## config.mk

```make
export PLATFORM = ihp-sg13g2
export DESIGN_NAME = lsu_wide
export DESIGN_NICKNAME = d
export VERILOG_FILES = /design/src/rtl/lsu_wide.sv
export SDC_FILE = /design/constraint.sdc
export NUM_CORES = 1
export LEC_CHECK = 0
export BUFFER_PORTS_ARGS = -buffer_cell sg13g2_buf_4
export CORE_UTILIZATION = 40
export CTS_CLUSTER_SIZE = 8
export DETAILED_ROUTE_END_ITERATION = 6
export HOLD_SLACK_MARGIN = 0.02
export PLACE_DENSITY_LB_ADDON = 0.08
export SKIP_LAST_GASP = 1
export SLEW_MARGIN = 15
export SYNTH_ARGS = -nofsm -noshare
export SYNTH_HDL_FRONTEND = slang
export SYNTH_SLANG_ARGS = --single-unit
```

## constraint.sdc

```tcl
create_clock -name clk_i -period 5 [get_ports clk_i]
set_input_delay 0.25 -clock clk_i [delete_from_list [all_inputs] [get_ports clk_i]]
set_output_delay 0.25 -clock clk_i [all_outputs]
set_load 0.005 [all_outputs]
```

## src/rtl/lsu_wide.sv

```systemverilog
// Load/store unit bridging one 64-bit request per instruction onto a pipelined
// Wishbone B4 master of DW bits, with byte-lane steering and multi-beat splits.
module lsu_wide #(
  parameter int unsigned DW = 16,
  parameter int unsigned AW = 64
) (
  input  logic            clk_i,
  input  logic            reset_i,
  input  logic [63:0]     addr_i,
  input  logic [63:0]     dat_i,
  input  logic            we_i,
  input  logic            mem_i,
  input  logic            nomem_i,
  input  logic [2:0]      xrs_rwe_i,
  input  logic [4:0]      xrs_rd_i,
  output logic            busy_o,
  output logic [2:0]      rwe_o,
  output logic [63:0]     dat_o,
  output logic [4:0]      rd_o,
  output logic            misalign_o,
  output logic [AW-1:0]   wbmadr_o,
  output logic [DW-1:0]   wbmdat_o,
  output logic [DW/8-1:0] wbmsel_o,
  output logic            wbmwe_o,
  output logic            wbmstb_o,
  input  logic            wbmack_i,
  input  logic            wbmstall_i,
  input  logic [DW-1:0]   wbmdat_i
);
  localparam int unsigned L    = DW / 8;
  localparam int unsigned LSH  = $clog2(L);
  localparam int unsigned MAXB = 64 / DW;

  typedef enum logic [1:0] {IDLE, ISSUE, WAIT, RESP} state_t;
  state_t state, state_n;

  logic [63:0] addr_q, dat_q, result_q, result_n;
  logic        we_q;
  logic [2:0]  code_q;
  logic [4:0]  rd_q;
  logic [2:0]  issue_cnt, ack_cnt, beats, lane, lane_mask;
  logic [3:0]  n_q, n_in;
  logic [7:0]  mask8, sel8;
  logic        misaligned, stb, accept, ack_en, acks_done;

  function automatic logic [3:0] size_bytes(input logic [2:0] code);
    case (code[1:0])
      2'b01:   return 4'd1;
      2'b10:   return 4'd2;
      2'b11:   return 4'd4;
      default: return 4'd8;
    endcase
  endfunction

  function automatic logic [63:0] extend(input logic [2:0] code, input logic [63:0] r);
    case (code)
      3'b001:  return {{56{r[7]}}, r[7:0]};
      3'b010:  return {{48{r[15]}}, r[15:0]};
      3'b011:  return {{32{r[31]}}, r[31:0]};
      3'b101:  return {56'd0, r[7:0]};
      3'b110:  return {48'd0, r[15:0]};
      3'b111:  return {32'd0, r[31:0]};
      default: return r;
    endcase
  endfunction

  assign n_in       = size_bytes(xrs_rwe_i);
  assign misaligned = |(addr_i[3:0] & (n_in - 4'd1));
  assign n_q        = size_bytes(code_q);
  assign beats      = (n_q >= 4'(L)) ? 3'(n_q >> LSH) : 3'd1;
  assign lane       = 3'(addr_q[LSH-1:0]);
  assign lane_mask  = 3'(n_q - 4'd1);
  assign mask8      = 8'((9'd1 << n_q) - 9'd1);
  assign sel8       = mask8 << lane;

  assign stb       = (state == ISSUE);
  assign accept    = stb && !wbmstall_i;
  assign ack_en    = (state == ISSUE || state == WAIT) && wbmack_i && (ack_cnt < beats);
  assign acks_done = (ack_cnt + (ack_en ? 3'd1 : 3'd0)) == beats;

  always_comb begin
    state_n = state;
    busy_o  = 1'b0;
    case (state)
      IDLE: begin
        busy_o = mem_i;
        if (mem_i) state_n = misaligned ? RESP : ISSUE;
      end
      ISSUE: begin
        busy_o = 1'b1;
        if (accept && issue_cnt == beats - 3'd1) state_n = acks_done ? RESP : WAIT;
      end
      WAIT: begin
        busy_o = 1'b1;
        if (acks_done) state_n = RESP;
      end
      default: state_n = IDLE;
    endcase
  end

  // Single-beat loads are lane-aligned down to bit 0; multi-beat loads stack beats by ack order.
  always_comb begin
    result_n = result_q;
    if (ack_en && !we_q) begin
      if (beats == 3'd1) begin
        result_n = 64'(wbmdat_i) >> {lane, 3'b000};
      end else begin
        for (int unsigned j = 0; j < MAXB; j++)
          if (ack_cnt == 3'(j)) result_n[j*DW +: DW] = wbmdat_i;
      end
    end
  end

  always_comb begin
    wbmstb_o = stb;
    wbmwe_o  = stb & we_q;
    wbmadr_o = '0;
    wbmdat_o = '0;
    wbmsel_o = '0;
    if (stb) begin
      wbmadr_o = AW'(addr_q + (64'(issue_cnt) << LSH));
      if (n_q >= 4'(L)) begin
        wbmsel_o = '1;
        for (int unsigned j = 0; j < MAXB; j++)
          if (issue_cnt == 3'(j)) wbmdat_o = dat_q[j*DW +: DW];
      end else begin
        wbmsel_o = L'(sel8);
        for (int unsigned i = 0; i < L; i++)
          wbmdat_o[i*8 +: 8] = dat_q[{3'(i) & lane_mask, 3'b000} +: 8];
      end
    end
  end

  always_ff @(posedge clk_i or posedge reset_i) begin
    if (reset_i) begin
      state      <= IDLE;
      addr_q     <= '0;
      dat_q      <= '0;
      we_q       <= 1'b0;
      code_q     <= '0;
      rd_q       <= '0;
      issue_cnt  <= '0;
      ack_cnt    <= '0;
      result_q   <= '0;
      rwe_o      <= '0;
      dat_o      <= '0;
      rd_o       <= '0;
      misalign_o <= 1'b0;
    end else begin
      state      <= state_n;
      rwe_o      <= '0;
      dat_o      <= '0;
      rd_o       <= '0;
      misalign_o <= 1'b0;
      case (state)
        IDLE: begin
          if (mem_i) begin
            addr_q    <= addr_i;
            dat_q     <= dat_i;
            we_q      <= we_i;
            code_q    <= xrs_rwe_i;
            rd_q      <= xrs_rd_i;
            issue_cnt <= '0;
            ack_cnt   <= '0;
            result_q  <= '0;
            if (misaligned) begin
              misalign_o <= 1'b1;
              rd_o       <= xrs_rd_i;
            end
          end else if (nomem_i) begin
            rwe_o <= xrs_rwe_i;
            dat_o <= addr_i;
            rd_o  <= xrs_rd_i;
          end
        end
        ISSUE, WAIT: begin
          if (accept) issue_cnt <= issue_cnt + 3'd1;
          if (ack_en) ack_cnt <= ack_cnt + 3'd1;
          result_q <= result_n;
          if (state_n == RESP) begin
            rwe_o <= we_q ? 3'd0 : code_q;
            dat_o <= extend(code_q, result_n);
            rd_o  <= rd_q;
          end
        end
        default: ;
      endcase
    end
  end
endmodule

```

==> results of run 1 <==
logic make-up after synthesis:
group | after synthesis | share of synthesized area
AND/OR/NAND/NOR | 478 | 0.166
buffers and inverters | 253 | 0.0718
XOR/XNOR | 42 | 0.0226
AO/OA/AOI/OAI | 293 | 0.104
multiplexers | 172 | 0.124
flip-flops | 282 | 0.511
final timing paths:
kind	startpoint	endpoint	slack [ps]	depth (start not counted)
worst max-delay path	issue_cnt[1]	wbmadr_o[39]	2300	9
max in group asynchronous	reset_i	addr_q[36]	3430	7
worst max register to register	state[1]	dat_o[53]	2660	12
worst min register to register	result_q[27]	result_q[27]	300	2
worst min-delay path	we_i	we_q	110	3
min in group asynchronous	reset_i	result_q[1]	240	2
flip-flops by register name, indices dropped and copies added, names as in the netlist, 5 cells and up:
| register | cells |
|---|---|
| result_q | 64 |
| rd_q | 5 |
| dat_o | 64 |
| dat_q | 64 |
| addr_q | 64 |
| rd_o | 5 |
report_power, final:
group          internal, mW  total (mW)  switching (mW)
clock network          1.32        2.02           0.701
logic                  1.44        2.98            1.54
registers              4.12        4.53           0.412
stage by stage:
step | cell area [um^2] | std cells | utilization | setup slack [ps] | power, mW
after floorplan | 27000 | 1520 | - | 2140 | 6.39
after global placement | 31500 | 1867 | 0.473 | 2650 | 7.51
after detailed placement | 31500 | 1867 | 0.473 | 2620 | 7.53
after CTS | 33600 | 1917 | 0.504 | 2270 | 9.55
after global routing | 33600 | 1917 | 0.504 | 2080 | 9.99
final | 33600 | 1917 | 0.504 | 2300 | 9.54
cells in the mapped netlist, drive strengths merged:
| cell type | n | area share |
|---|---|---|
| dfrbpq | 282 | 0.51 |
| mux2 | 160 | 0.11 |
| buf | 144 | 0.050 |
| nand2 | 144 | 0.039 |
| a21oi | 123 | 0.042 |
| o21ai | 114 | 0.038 |
| inv | 109 | 0.022 |
| nand3 | 70 | 0.024 |
| nor2 | 69 | 0.019 |
| a22oi | 46 | 0.018 |
| nor4 | 38 | 0.017 |
| or4 | 38 | 0.020 |
| nand4 | 30 | 0.012 |
| xor2 | 28 | 0.015 |
| and2 | 20 | 0.0067 |
| or3 | 17 | 0.0080 |
| xnor2 | 14 | 0.0075 |
| mux4 | 12 | 0.017 |
| and3 | 10 | 0.0047 |
| nor3 | 9 | 0.0030 |
| and4 | 8 | 0.0043 |
| nand2b | 8 | 0.0027 |
| or2 | 7 | 0.0024 |
| a21o | 6 | 0.0028 |
| nand3b | 5 | 0.0024 |
| nor2b | 5 | 0.0017 |
| a221oi | 4 | 0.0021 |
critical path, delay by kind of cell (launching register included):
family	cells	cell delay [ps]
buffers and inverters	3	590
AO/OA/AOI/OAI	2	270
AND/OR/NAND/NOR	4	1070
flip-flops	1	220
per-layer routing:
metal / routed length, um / vias up / GRT usage
Metal5: 30 / - / 0
Metal4: 2220 / 2 / 0.00423
Metal3: 33800 / 257 / 0.179
Metal2: 37300 / 6053 / 0.254
Metal1: - / 6343 / -
cell type report:
| cell class | instances | area [um^2] | area share |
|---|---|---|---|
| clock buffer | 50 | 2070 | 0.0617 |
| inverter | 109 | 597 | 0.0178 |
| multi-input combinational | 985 | 11300 | 0.335 |
| sequential | 282 | 13800 | 0.411 |
| timing repair buffer | 491 | 5860 | 0.174 |
==> results.txt, run 1 <==
Cell Area, Synth: 27000 um^2
Antenna-violating nets left: 0
Initial antenna violation count: 0
Cts repair resizes: 0
Cell variety after synth: 37
Synth Net Count: 1679
Number of remaining DRC errors: 0
Register area share after synthesis: 0.511
Setup TNS: 0 ps
Initial DRC Count: 899
CTS Buffer Depth: 3
Vias in the first global route: 13300
Num rows: 68
Hold slack: 108 ps
# clock sinks: 282
Critical path class: flip-flop to output pin
CTS tree: built
Most used cell, CP: buf_1
H-tree levels: 3
Max-fanout violation count: 0
GP Congestion: 0.502
Slew @ Worst Pin: 452 ps
Commonest non-fill, non-tap cells in the layout: 316 x buf_4, 282 x dfrbpq_1, 175 x buf_1
CP max stage delay: 430 ps
Worst-path clk slew: 30 ps
Total track usage: 0.108
Synth Instances: 1520
Crit. End Element: output pin
Worst slew margin: 0.820
Area grow syn2layout: 24.4%
Post-cts hold buffer count: 0
Nets: 2073
Max Fclk: 370 MHz
RSZ-0062 raised after global routing: false
Final wirelength: 73400 um
Die height: 295 um
Largest net degree at the start of global routing: 9
Crit Path Max Fanout: 8
Arrival @ worst endpoint: 2450 ps
Average size of a mapped cell: 17.8 um^2
Clk Latency, worst-skew pair: 310 ps
Die X: 295 um
I/O Buffers: 316
Crit start category: flip-flop
Status: complete, no violations
Power density over the cells: 284 nW/um^2
First-pass GRT wire length: 104000 um
Root buf cell: buf_8
Endpoints failing setup: 0
Vias: 12700
Fin. Hold Viols: 0
CTS buffer count: 45
Fill cells: 3754
Commonest non-fill, non-tap cell in the layout: buf_4
First drt pass iteration count: 5
Starting Density: 0.406
Worst-path cell chain: buf_1 -> or2_1 -> a221oi_1 -> nor2_1 -> nand4_1 -> buf_1 -> or3_1 -> a21oi_1 -> buf_4
Final period util: 0.540
Number of synthesized register bits: 282
# IOs: 317
Minimum clock period: 2700 ps
Max VDD drop: 6.92 mV
Slowest-stage cell, CP: nor2_1
Die area: 87000 um^2
Postcts setup bufs: 0
Worst min path class: primary input to flip-flop
Post-route clock skew: 12.4 ps
P_leak: 2300 nW
Wire per inst: 38.3 um
Antenna diodes: 0
Share of post-route cells with drive strength above 1: 0.198
Post-DP HPWL: 61400 um
Total gr overflow: 0
Fin. max-slew vios: 0
N_taps: 0
Core Area: 66600 um^2
Required @ worst endpoint: 4750 ps
Max-cap check violation count: 0
Via density: 6.60
Ys Warns: 1
No activity file was read; power rests on OpenSTA's default activity.
==> run 2: changes to the inputs <==
==> constraint.sdc (replaced) <==
create_clock -name clk_i -period 2.5 [get_ports clk_i]
set_input_delay 0.125 -clock clk_i [delete_from_list [all_inputs] [get_ports clk_i]]
set_output_delay 0.125 -clock clk_i [all_outputs]
set_load 0.005 [all_outputs]
==> results.txt, run 2 (synthesis gave the netlist of run 1 again) <==
Post-route clock skew: 6.33 ps
Initial antenna violation count: 0
Share of post-route cells with drive strength above 1: 0.191
Nets: 2241
Root buf cell: buf_8
Largest net degree at the start of global routing: 9
Die height: 295 um
Total track usage: 0.112
Post-Layout Cell Count: 2085
N_taps: 0
Hold slack: 56.7 ps
Worst slew margin: 0.735
Total gr overflow: 0
Minimum clock period: 2260 ps
Cts repair resizes: 0
Antenna diodes: 0
Max-cap check violation count: 0
Worst min path class: primary input to flip-flop
Commonest non-fill, non-tap cell in the layout: buf_4
First drt pass iteration count: 5
P_leak: 2200 nW
Starting Density: 0.406
Crit Path Max Fanout: 7
H-tree levels: 3
CTS tree: built
Final period util: 0.903
Final worst slack: 242 ps
Max-fanout violation count: 0
Num rows: 68
Wire per inst: 36.5 um
Critical path class: flip-flop to output pin
Fin. max-slew vios: 0
Commonest non-fill, non-tap cells in the layout: 323 x buf_4, 282 x dfrbpq_1, 172 x buf_1
GP Congestion: 0.501
Fin. Hold Viols: 0
# IOs: 317
I/O Buffers: 316
Die area: 87000 um^2
Max VDD drop: 10.5 mV
Setup TNS: 0 ps
Final wirelength: 76200 um
Cells after DPL: 1878
Core Area: 66600 um^2
Number of remaining DRC errors: 0
CP max stage delay: 390 ps
CTS Buffer Depth: 3
First-pass GRT wire length: 110000 um
CTS buffer count: 45
Dpl ws: 404 ps
Area grow syn2layout: 34.3%
Status: complete, no violations
Initial DRC Count: 774
Crit. End Element: output pin
# clock sinks: 282
Vias in the first global route: 14000
Clk Latency, worst-skew pair: 310 ps
RSZ-0062 raised after global routing: false
Worst-path clk slew: 30 ps
Required @ worst endpoint: 2380 ps
Endpoints failing setup: 0
Total power: 19.3 mW
Vias: 13400
Crit start category: flip-flop
Slew @ Worst Pin: 665 ps
Arrival @ worst endpoint: 2130 ps
Power density over the cells: 533 nW/um^2
Max Fclk: 443 MHz
Antenna-violating nets left: 0
Via density: 6.41
Die X: 295 um
Slowest-stage cell, CP: nand4_1
Worst-path cell chain: and2_1 -> a221oi_1 -> nor2_1 -> nand4_1 -> or4_1 -> a21oi_1 -> buf_4
Post-DP HPWL: 62200 um
==> run 2: path summary, 6_finish.rpt <==
| kind | startpoint | end | slack, ps | depth (start not counted) |
|---|---|---|---|---|
| max reg2reg | state[1] | result_q[29] | 420 | 7 |
| min in group asynchronous | reset_i | result_q[9] | 70 | 2 |
| max | issue_cnt[0] | wbmadr_o[47] | 240 | 7 |
| max in group asynchronous | reset_i | dat_q[4] | 1530 | 6 |
| min | wbmstall_i | issue_cnt[0] | 60 | 3 |
| min reg2reg | rd_q[3] | rd_o[3] | 300 | 2 |
==> run 2: critical path, delay by kind of cell, from the launching register on <==
kind,cells,cell delay (ps)
compound gates,2,330
buf+inv,1,130
flops,1,240
simple gates,4,1120
==> run 2: power breakdown <==
group / total, mW / internal (mW) / switching, mW
Combinational: 6.21 / 3.06 / 3.15
Sequential: 9.07 / 8.24 / 0.830
Clock: 4.05 / 2.64 / 1.41
==> run 2: metrics by stage <==
stage	utilization	cell area [um^2]
floorplan	-	27000
global placement	0.476	31700
detailed placement	0.476	31700
CTS	0.544	36200
global route	0.545	36300
finish	0.545	36300
==> run 2: what timing repair did <==
action	CTS	global route
hold buffers	151	1
setup buffers	0	5
endpoints found under the setup margin	0	9
endpoints found under the hold margin	203	1
==> run 2: cell type report <==
| cell class | instances | area (um^2) |
|---|---|---|
| fill | 3570 | 30300 |
| clock buffer | 50 | 2070 |
| multi-input combinational | 985 | 11300 |
| sequential | 282 | 13800 |
| inverter | 109 | 601 |
| timing repair buffer | 659 | 8530 |
==> run 2: layer usage <==
layer | vias to the layer above | track usage | routed length, um
Metal5 | - | 0 | 3
Metal4 | 2 | 0.000197 | 1700
Metal3 | 238 | 0.189 | 35400
Metal2 | 6468 | 0.267 | 39100
Metal1 | 6662 | - | -
